### config.mk
export PLATFORM = ihp-sg13g2
export DESIGN_NAME = regfile_write_scheduler
export DESIGN_NICKNAME = d
export VERILOG_FILES = /design/src/rtl/regfile_write_scheduler.sv
export SDC_FILE = /design/constraint.sdc
export NUM_CORES = 1
export LEC_CHECK = 0
export BUFFER_PORTS_ARGS = -buffer_cell sg13g2_buf_2
export CAP_MARGIN = 10
export CORE_AREA = 20 20 83 86
export CTS_BUF_LIST = sg13g2_buf_16
export CTS_CLUSTER_SIZE = 6
export DETAILED_ROUTE_END_ITERATION = 7
export DIE_AREA = 0 0 103 106
export GPL_ROUTABILITY_DRIVEN = 0
export GPL_TIMING_DRIVEN = 0
export PLACE_DENSITY = 0.83
export RECOVER_POWER = 50
export SYNTH_ARGS = -nofsm -noshare
export SYNTH_HDL_FRONTEND = slang
export SYNTH_SLANG_ARGS = --single-unit
export TNS_END_PERCENT = 100
### constraint.sdc
create_clock -name Clock -period 1.5 [get_ports Clock]
set_input_delay 0.15 -clock Clock [delete_from_list [all_inputs] [get_ports Clock]]
set_output_delay 0.15 -clock Clock [all_outputs]
set_load 0.005 [all_outputs]
### src/rtl/regfile_write_scheduler.sv
// Purpose : owns port A of the 64x16 register file; round-robin arbitration of two writers, zero-fill after reset/Clear.
// Latency : zero added cycles -- the register file is written on the same edge where Gnt0/Gnt1 is high.
// Backpr. : requesters hold Req/Addr/Data until granted; no grants while Busy (fill), a loser waits at most 1 cycle.
//
// Ports:
//   Clock, Reset (sync, active-high), Clear (pulse, restarts fill)
//   Req0/Addr0/Data0 -> Gnt0 : ALU writeback requester
//   Req1/Addr1/Data1 -> Gnt1 : load-unit requester
//   ReadAddrA                : read address passed to port A when no write occurs
//   RfAddressA/RfWriteData/RfWriteEnable : register file port A
//   Busy                     : zero-fill in progress
module regfile_write_scheduler #(
  parameter int DATA_W   = 16,
  parameter int ADDR_W   = 6,
  parameter int NUM_REGS = 64
) (
  input  logic              Clock,
  input  logic              Reset,
  input  logic              Clear,
  input  logic              Req0,
  input  logic [ADDR_W-1:0] Addr0,
  input  logic [DATA_W-1:0] Data0,
  output logic              Gnt0,
  input  logic              Req1,
  input  logic [ADDR_W-1:0] Addr1,
  input  logic [DATA_W-1:0] Data1,
  output logic              Gnt1,
  input  logic [ADDR_W-1:0] ReadAddrA,
  output logic [ADDR_W-1:0] RfAddressA,
  output logic [DATA_W-1:0] RfWriteData,
  output logic              RfWriteEnable,
  output logic              Busy
);

  typedef enum logic {
    CLEARING = 1'b0,
    RUN      = 1'b1
  } state_t;

  localparam logic [ADDR_W:0] LAST_IDX = (ADDR_W+1)'(NUM_REGS - 1);
  localparam logic [ADDR_W:0] CNT_ONE  = (ADDR_W+1)'(1);

  state_t          state_q, state_d;
  logic [ADDR_W:0] clr_cnt_q, clr_cnt_d;
  logic            last_gnt_q, last_gnt_d;

  always_ff @(posedge Clock) begin
    if (Reset) begin
      state_q    <= CLEARING;
      clr_cnt_q  <= '0;
      last_gnt_q <= 1'b1;
    end else begin
      state_q    <= state_d;
      clr_cnt_q  <= clr_cnt_d;
      last_gnt_q <= last_gnt_d;
    end
  end

  always_comb begin
    state_d       = state_q;
    clr_cnt_d     = clr_cnt_q;
    last_gnt_d    = last_gnt_q;
    Gnt0          = 1'b0;
    Gnt1          = 1'b0;
    RfWriteEnable = 1'b0;
    RfAddressA    = ReadAddrA;
    RfWriteData   = '0;
    Busy          = 1'b0;

    unique case (state_q)
      CLEARING: begin
        RfWriteEnable = 1'b1;
        RfAddressA    = clr_cnt_q[ADDR_W-1:0];
        Busy          = 1'b1;
        if (Clear) begin
          clr_cnt_d = '0;
        end else begin
          clr_cnt_d = clr_cnt_q + CNT_ONE;
          if (clr_cnt_q == LAST_IDX) state_d = RUN;
        end
      end

      RUN: begin
        // Requester 1 wins when alone, or when both ask and 0 went last.
        Gnt1 = Req1 && (!Req0 || !last_gnt_q);
        Gnt0 = Req0 && !Gnt1;
        if (Gnt0) begin
          RfWriteEnable = 1'b1;
          RfAddressA    = Addr0;
          RfWriteData   = Data0;
          last_gnt_d    = 1'b0;
        end else if (Gnt1) begin
          RfWriteEnable = 1'b1;
          RfAddressA    = Addr1;
          RfWriteData   = Data1;
          last_gnt_d    = 1'b1;
        end
        // The grant above still lands this cycle; the fill starts next cycle.
        if (Clear) begin
          state_d   = CLEARING;
          clr_cnt_d = '0;
        end
      end

      default: begin
        state_d = CLEARING;
      end
    endcase
  end

endmodule

==> impl_metrics.py, run 1 <==
metrics = {
    "status": {
        "outcome": "completed",
    },
    "clock_network": {
        "worstSkewPairLatency_ns": 0.12,
        "tritoncts": "built",
        "clockBufferDepth": 2,
        "cts_resized": 0,
        "htreeDepth": 1,
        "cts_buffers": 3,
        "cts_setup_buffers": 0,
        "cts-root-buf": "buf_16",
        "cts_hold_buffers": 0,
        "clkTransAtPathRegs_ns": 0.02,
        "numClockSinks": 9,
    },
    "global_route": {
        "globalRouteTotalUtil_pct": 6.74,
        "grt_pass1_wl_mm": 7.93,
        "grt_overflow": 0,
        "first_global_vias": 1142,
        "antenna_found_initial": 0,
        "grt_max_degree": 9,
    },
    "detailed_routing": {
        "dr_wl_metal4_um": 104,
        "post-route-drc-count": 0,
        "vias_per_cell": 4.91,
        "wl_metal2_mm": 3.25,
        "metal3_wirelength_mm": 2.09,
        "ant_nets": 0,
        "drt_pass1_iterations": 4,
        "drt_iter0_drc": 110,
        "wire_per_inst_um": 23.5,
        "dr_total_vias": 1138,
        "wirelength_mm": 5.44,
    },
    "sta": {
        "slew_viol_final": 0,
        "hold_ws_ns": 0.224,
        "rsz0062_at_grt": "false",
        "fin_crit_sh_pct": 91.6,
        "period_minus_slack_ns": 1.37,
        "worstMarginPinSlew_ns": 0.250,
        "maxSlewHeadroom_pct": 90.0,
        "hold_viol": 0,
        "drv_fanout": 0,
        "max_freq_mhz": 728,
        "setup_viol": 0,
        "finClkSkew_ns": 0.000281,
        "setup_tns_ns": 0,
    },
    "final_layout": {
        "stdcell_count": 232,
        "fin_util_pct": 65.8,
        "final_nets": 288,
        "layout_common_cells": "buf_2, nand2_1, inv_1",
        "fin_area_mm2": 0.00248,
        "nFillCells": 214,
        "drive_gt1_share_pct": 35.3,
        "final_common_cell": "buf_2",
        "area_growth_syn_to_layout_pct": 61.2,
        "diodes": 0,
    },
    "die": {
        "die_height_um": 106,
        "io-pin-count": 81,
        "dieArea_mm2": 0.0109,
        "initial_utilization_pct": 40.8,
        "dieWidth_um": 103,
        "fp-row-count": 16,
        "core_mm2": 0.00377,
        "taps": 0,
    },
    "synthesis": {
        "synth.distinct_cells": 27,
        "syn_avg_cell_area_um2": 11.5,
        "yosys_register_bits": 9,
        "ys_seq_area_share_pct": 28.6,
        "syn_inst": 134,
        "synth_flop_cell": "dfrbpq_1",
        "syn_area_mm2": 0.00154,
        "yosysWarnings": 1,
    },
    "worst_setup_path": {
        "r2r_slack_ns": 0.31,
        "path_class": "reg -> out",
        "crit_slowest_cell": "dfrbpq_1",
        "crit_chain": "nand2b_1 > nand3_1 > buf_4 > buf_1 > buf_4 > buf_1 > o21ai_1 > buf_2",
        "cp-end-kind": "primary output",
        "start_kind": "register",
        "critPathMaxStageDelay_ns": 0.18,
        "critical_path_required_ns": 1.35,
        "cp_max_fo": 8,
        "arrival_ns": 1.22,
    },
    "power_and_ir_drop": {
        "peakVddDrop_mv": 6.44,
        "powerDensity_mw_per_mm2": 311,
        "power.leakage_nw": 96.5,
    },
    "place": {
        "port_buffers": 80,
        "dp_cells": 228,
        "postPlaceCellArea_mm2": 0.00237,
        "place.detailed.hpwl_mm": 4.73,
    },
    "worst_hold_path": {
        "min_path_type": "in -> reg",
    },
    "job": {
        "drv_cap": 0,
    },
}
## kinds of logic after synthesis
logic type                count (synthesis)  synth area share (%)
AOI/OAI and AO/OA                        36                  22.4
xor gates and xnor gates                  6                  5.65
buffers and inverters                    31                  16.3
DFF                                       9                  28.6
other                                     1                 0.471
and+or+nand+nor                          51                  26.6
## power breakdown
part,internal [W],switching [W]
Combinational,0.0000421,0.0000273
Clock,0.000293,0.0000849
Sequential,0.000325,0.00000178
## per-layer routing
layer	track usage, %	vias to the layer above	share of wire [%]
Metal2	19.7	495	60
Metal3	8.92	22	38
Metal4	0	0	1.9
Metal1	-	621	-
Metal5	0	-	0
## worst max-delay path: cells and delay by family, from the launching register on
family / cells / cell delay (ns)
compound gates: 1 / 0.09
simple gates: 2 / 0.16
flops: 1 / 0.18
buf+inv: 5 / 0.67
## registers in the layout, indices dropped and copies added, names as in the netlist
register    cells
last_gnt_q      1
state_q         1
clr_cnt_q       7
## Yosys cell counts (2+ instances only)
master    count  area, um2
buf_4         3       43.5
dfrbpq_1      9        441
nand3_1       2       18.1
nor2_1       14        102
o21ai_1      23        209
nand2_1      25        181
inv_1        22        120
a21oi_1       6       54.4
xnor2_1       3       43.5
a22oi_1       5       54.2
buf_2         3       27.2
xor2_1        3       43.5
nor4_1        2       21.8
## through the flow
stage | setup slack (ns) | total power, W
floorplan | 0.686 | 0.000345
global route | 0.0295 | 0.000792
CTS | 0.108 | 0.000775
detailed placement | 0.203 | 0.000398
finish | 0.126 | 0.000773
global placement | 0.495 | 0.000396
## final timing paths
kind | startpoint | cells past startpoint | end
setup / recovery | last_gnt_q$_SDFFE_PP1P_ | 8 | RfWriteData[8]
hold / removal | Reset | 3 | last_gnt_q$_SDFFE_PP1P_
setup reg to reg | state_q$_SDFF_PP0_ | 6 | clr_cnt_q[4]$_SDFFE_PP0P_
hold reg to reg | last_gnt_q$_SDFFE_PP1P_ | 2 | last_gnt_q$_SDFFE_PP1P_
## area by class of cell
class / count / area (um2) / area share [%]
Inverter: 23 / 125 / 5.04
Clock buffer: 3 / 136 / 5.48
Tie cell: 9 / 65.3 / 2.63
Buffer: 8 / 112 / 4.53
Multi-Input combinational cell: 93 / 838 / 33.7
Sequential cell: 9 / 441 / 17.8
Timing Repair Buffer: 86 / 760 / 30.6
Clock inverter: 1 / 5.44 / 0.219
Power figures use the tool's default switching activity.
==> inputs of run 2 (changes only) <==
--- a/constraint.sdc
+++ b/constraint.sdc
@@ -3,2 +3,2 @@
 set_output_delay 0.15 -clock Clock [all_outputs]
-set_load 0.005 [all_outputs]
+set_load 0.01 [all_outputs]
==> run 2 against run 1 <==
  * Largest cell class unchanged
  * Global-route usage stayed put
  * Hold slack better by 0.0017 ns
  * Register-to-register slack is essentially flat
  * Clock skew hardly changed
  * Largest power group unchanged
  * Critical path depth unchanged
==> impl_metrics.py, run 2 (synthesis gave the netlist of run 1 again) <==
metrics = {
    "status": {
        "outcome": "completed",
    },
    "clock_network": {
        "cts_hold_buffers": 0,
        "cts_buffers": 3,
        "tritoncts": "built",
        "cts_resized": 0,
        "numClockSinks": 9,
        "htreeDepth": 1,
        "cts-root-buf": "buf_16",
        "cts_setup_buffers": 0,
        "clkTransAtPathRegs_ns": 0.02,
        "clockBufferDepth": 2,
        "worstSkewPairLatency_ns": 0.12,
    },
    "sta": {
        "worstMarginPinSlew_ns": 0.248,
        "period_minus_slack_ns": 1.37,
        "hold_viol": 0,
        "rsz0062_at_grt": "false",
        "setup_viol": 0,
        "max_freq_mhz": 728,
        "fin_crit_sh_pct": 91.5,
        "maxSlewHeadroom_pct": 90.1,
        "drv_fanout": 0,
        "setup_tns_ns": 0,
        "slew_viol_final": 0,
        "finClkSkew_ns": 0.000141,
        "hold_ws_ns": 0.226,
    },
    "worst_hold_path": {
        "holdCritStartpoint": "Reset",
        "whs_endpoint": "last_gnt_q$_SDFFE_PP1P_",
        "min_path_type": "in -> reg",
        "holdPathStages": 3,
    },
    "worst_setup_path": {
        "worst-path-buf-inv": 5,
        "r2r_cells": 6,
        "cp-end-kind": "primary output",
        "path_delay_family": "buffers and inverters",
        "crit_slowest_cell": "dfrbpq_1",
        "r2r_slack_ns": 0.31,
        "cp_max_fo": 8,
        "start_kind": "register",
        "rr_endpoint": "clr_cnt_q[4]$_SDFFE_PP0P_",
        "path_class": "reg -> out",
        "crit_chain": "nand2b_1 > nand3_1 > buf_4 > buf_1 > buf_4 > buf_1 > o21ai_1 > buf_2",
        "critical_path_required_ns": 1.35,
        "r2r-start": "state_q$_SDFF_PP0_",
        "arrival_ns": 1.22,
        "critPathMaxStageDelay_ns": 0.18,
    },
    "die": {
        "initial_utilization_pct": 40.8,
        "core_mm2": 0.00377,
        "die_height_um": 106,
        "dieWidth_um": 103,
        "fp-row-count": 16,
        "io-pin-count": 81,
        "dieArea_mm2": 0.0109,
        "taps": 0,
    },
    "global_route": {
        "grt_overflow": 0,
        "globalRouteTotalUtil_pct": 6.74,
        "grt_pass1_wl_mm": 7.93,
        "grt_max_degree": 9,
        "antenna_found_initial": 0,
        "first_global_vias": 1142,
    },
    "final_layout": {
        "fin_util_pct": 65.9,
        "diodes": 0,
        "largest_reg_flops": 7,
        "drive_gt1_share_pct": 34.9,
        "final_common_cell": "buf_2",
        "top_register": "clr_cnt_q",
        "final_nets": 288,
        "area_growth_syn_to_layout_pct": 61.5,
        "top_regs": "clr_cnt_q (7), last_gnt_q (1), state_q (1)",
        "layout_common_cells": "buf_2, nand2_1, inv_1",
    },
    "detailed_routing": {
        "wire_per_inst_um": 23.3,
        "post-route-drc-count": 0,
        "drt_pass1_iterations": 4,
        "dr_total_vias": 1138,
        "drt_iter0_drc": 133,
        "vias_per_cell": 4.91,
        "ant_nets": 0,
        "wirelength_mm": 5.41,
    },
    "place": {
        "place.detailed.hpwl_mm": 4.73,
        "port_buffers": 80,
    },
    "job": {
        "drv_cap": 0,
    },
    "power_and_ir_drop": {
        "powerDensity_mw_per_mm2": 311,
        "fin_total_pwr_w": 0.000773,
        "power.leakage_nw": 96.2,
        "peakVddDrop_mv": 6.44,
    },
}
-- run 2: how the worst max path moves through the flow --
stage | start | endpoint | slack (ns) | cells after the start
global route | last_gnt_q$_SDFFE_PP1P_ | RfWriteData[14] | 0.02 | 8
CTS | last_gnt_q$_SDFFE_PP1P_ | RfWriteData[8] | 0.10 | 8
floorplan | state_q$_SDFF_PP0_ | RfAddressA[2] | 0.64 | 6
global placement | Req0 | RfAddressA[3] | 0.49 | 8
detailed placement | Req1 | RfWriteData[8] | 0.20 | 9
finish | last_gnt_q$_SDFFE_PP1P_ | RfWriteData[8] | 0.13 | 8
-- run 2: layer usage --
metal	GRT usage [%]	vias to the layer above	routed length, um
Metal1	-	621	-
Metal4	0	0	88
Metal5	0	-	0
Metal2	19.7	498	3230
Metal3	8.92	19	2100
-- run 2: where the power goes --
| group | internal, W | switching (W) |
|---|---|---|
| Sequential | 0.000325 | 0.00000180 |
| Clock | 0.000293 | 0.0000839 |
| Combinational | 0.0000421 | 0.0000277 |
| Total | 0.000659 | 0.000113 |
-- run 2: area by class of cell --
type,instances,area (um2)
fillers,213,1290
multi-input cells,93,838
repair buffers,86,755
flip-flops and latches,9,441
clock buffers,3,136
inverters,23,125
plain buffers,8,122
tie cells,9,65.3
clock inverters,1,5.44
-- run 2: worst register-to-register path, stage by stage (launching register included) --
cell,delay [ns]
dfrbpq_1,0.20
buf_16,0.09
buf_1,0.14
nor2b_1,0.24
nand4_1,0.20
xor2_1,0.13
nor2_1,0.06
-- run 2: stage by stage --
step                      cells  worst slack [ns]  area [um2]
final                       232             0.127        2490
after global placement      222             0.487        2320
after CTS                   232             0.101        2510
after floorplan             142             0.640        1600
after global routing        232            0.0226        2490
after detailed placement    228             0.197        2370
==> inputs of run 3 (changes only) <==
- PLACE_DENSITY: 0.83 -> 0.78
==> run 3 against run 2 <==
  * Largest cell class unchanged
  * Register-to-register slack better by 0.09 ns
  * First-iteration DRC count down 54%
  * Clock skew about the same
  * Core utilization up 0.38 points
  * Hold slack better by 0.00059 ns
  * Critical path type unchanged
  * Cell count unchanged
  * Count of clock-buffer cells in the layout unchanged
  * Via count up 4.4%
  * Global-route usage up 0.13 points
  * Flip-flop and latch count unchanged
==> impl_metrics.py, run 3 (synthesis gave the netlist of run 1 again) <==
metrics = {
    "sta": {
        "setup_viol": 0,
        "finClkSkew_ns": 0.000640,
        "slew_viol_final": 0,
        "period_minus_slack_ns": 1.41,
        "drv_fanout": 0,
        "worst_slack_ns": 0.0913,
        "max_freq_mhz": 710,
        "maxSlewHeadroom_pct": 89.1,
        "setup_tns_ns": 0,
        "worstMarginPinSlew_ns": 0.272,
        "hold_viol": 0,
        "rsz0062_at_grt": "false",
        "fin_crit_sh_pct": 93.9,
    },
    "worst_hold_path": {
        "min_path_type": "in -> reg",
    },
    "global_route": {
        "metal4_usage_pct": 0,
        "antenna_found_initial": 0,
        "globalRouteTotalUtil_pct": 6.88,
        "grt_max_degree": 9,
        "busiest_layer": "Metal2",
        "metal2_usage_pct": 20.0,
        "metal3_usage_pct": 9.15,
        "grt_pass1_wl_mm": 7.96,
        "first_global_vias": 1161,
        "grt_overflow": 0,
    },
    "final_layout": {
        "area_growth_syn_to_layout_pct": 62.4,
        "diodes": 0,
        "largest_reg_flops": 7,
        "nFillCells": 228,
        "final_nets": 288,
        "top_register": "clr_cnt_q",
        "multi_input_area_um2": 838,
        "drive_gt1_share_pct": 37.1,
        "seqCellArea_um2": 443,
        "layout_common_cells": "buf_2, nand2_1, inv_1",
        "fin_util_pct": 66.3,
        "stdcell_count": 232,
        "top_regs": "clr_cnt_q (7), last_gnt_q (1), state_q (1)",
        "final_common_cell": "buf_2",
    },
    "worst_setup_path": {
        "path_class": "reg -> out",
        "arrival_ns": 1.26,
        "worst-path-buf-inv": 7,
        "cp_max_fo": 8,
        "start_kind": "register",
        "path_delay_family": "buffers and inverters",
        "cp-end-kind": "primary output",
        "critPathMaxStageDelay_ns": 0.20,
        "r2r_slack_ns": 0.40,
        "critical_path_required_ns": 1.35,
        "crit_chain": "buf_16 > buf_4 > nand3_1 > buf_4 > buf_2 > buf_4 > buf_2 > o21ai_1 > buf_2",
        "crit_slowest_cell": "dfrbpq_2",
    },
    "power_and_ir_drop": {
        "intPower_w": 0.000659,
        "clockPowerShare_pct": 48.5,
        "peakVddDrop_mv": 5.81,
        "p_switching_w": 0.000111,
        "swShare_pct": 14.4,
        "p_seq_share_pct": 42.4,
        "powerDensity_mw_per_mm2": 308,
        "power.leakage_nw": 92.4,
        "pwr-share-comb_pct": 9.1,
    },
    "clock_network": {
        "cts_hold_buffers": 0,
        "numClockSinks": 9,
        "tritoncts": "built",
        "worstSkewPairLatency_ns": 0.12,
        "htreeDepth": 1,
        "cts-root-buf": "buf_16",
        "clockBufferDepth": 2,
        "cts_buffers": 3,
        "cts_setup_buffers": 0,
        "clkTransAtPathRegs_ns": 0.02,
    },
    "die": {
        "initial_utilization_pct": 40.8,
        "taps": 0,
        "fp-row-count": 16,
        "dieWidth_um": 103,
        "core_mm2": 0.00377,
        "die_height_um": 106,
        "dieArea_mm2": 0.0109,
        "io-pin-count": 81,
    },
    "place": {
        "place_ws_ns": -0.0366,
        "dp_cells": 228,
        "place.detailed.hpwl_mm": 4.91,
        "port_buffers": 80,
    },
    "detailed_routing": {
        "wl_metal2_mm": 3.22,
        "wire_per_inst_um": 23.7,
        "drt_pass1_iterations": 4,
        "post-route-drc-count": 0,
        "drt_iter0_drc": 61,
        "ant_nets": 0,
        "vias_per_cell": 5.12,
        "wirelength_mm": 5.49,
        "metal3_wirelength_mm": 2.11,
        "dr_wl_metal4_um": 165,
        "dr_total_vias": 1188,
    },
    "job": {
        "drv_cap": 0,
    },
    "status": {
        "outcome": "completed",
    },
}
[run 3: final timing paths]
path	end	cells past startpoint	from
worst max-delay path	RfWriteData[12]	9	state_q$_SDFF_PP0_
worst min-delay path	last_gnt_q$_SDFFE_PP1P_	3	Reset
worst max register to register	clr_cnt_q[4]$_SDFFE_PP0P_	6	state_q$_SDFF_PP0_
worst min register to register	clr_cnt_q[6]$_SDFFE_PP0P_	2	clr_cnt_q[6]$_SDFFE_PP0P_
[run 3: routing by layer]
metal   part of all wire, %  vias up
Metal1                    -      623
Metal3                   38       40
Metal4                  3.0        0
Metal5                    0        -
Metal2                   59      525
[run 3: cell type report]
| type | count | share of cell area [%] |
|---|---|---|
| multi-input cells | 93 | 33.5 |
| repair buffers | 86 | 30.7 |
| flip-flops and latches | 9 | 17.7 |
| clock buffers | 3 | 5.44 |
| inverters | 23 | 5.00 |
| plain buffers | 8 | 4.86 |
| tie cells | 9 | 2.61 |
| clock inverters | 1 | 0.218 |
[run 3: tightest hold or removal path, stage by stage]
cell and delay [ns]:
buf_2 0.06, nor2_1 0.04, o21ai_1 0.04
[run 3: repair_timing]
action | in CTS | in global routing
hold endpoints to repair | 0 | 0
setup endpoints to repair | 11 | 9
gates resized for setup | 3 | 2
pin swaps | 1 | 1
[run 3: power groups by stage]
stage               logic (W)  clock network (W)  registers (W)
floorplan           0.0000177                  0       0.000328
global placement    0.0000678                  0       0.000328
detailed placement  0.0000699                  0       0.000328
CTS                 0.0000703           0.000376       0.000326
global route        0.0000767           0.000388       0.000327
finish              0.0000701           0.000374       0.000326
[run 3: through the flow]
step	power, W	cell area [um2]	hold slack (ns)
3_5_place_dp	0.000398	2370	0.314
4_1_cts	0.000773	2510	0.221
5_1_grt	0.000791	2500	0.237
6_report	0.000771	2500	0.226
3_3_place_gp	0.000396	2320	0.309
2_1_floorplan	0.000346	1600	0.261
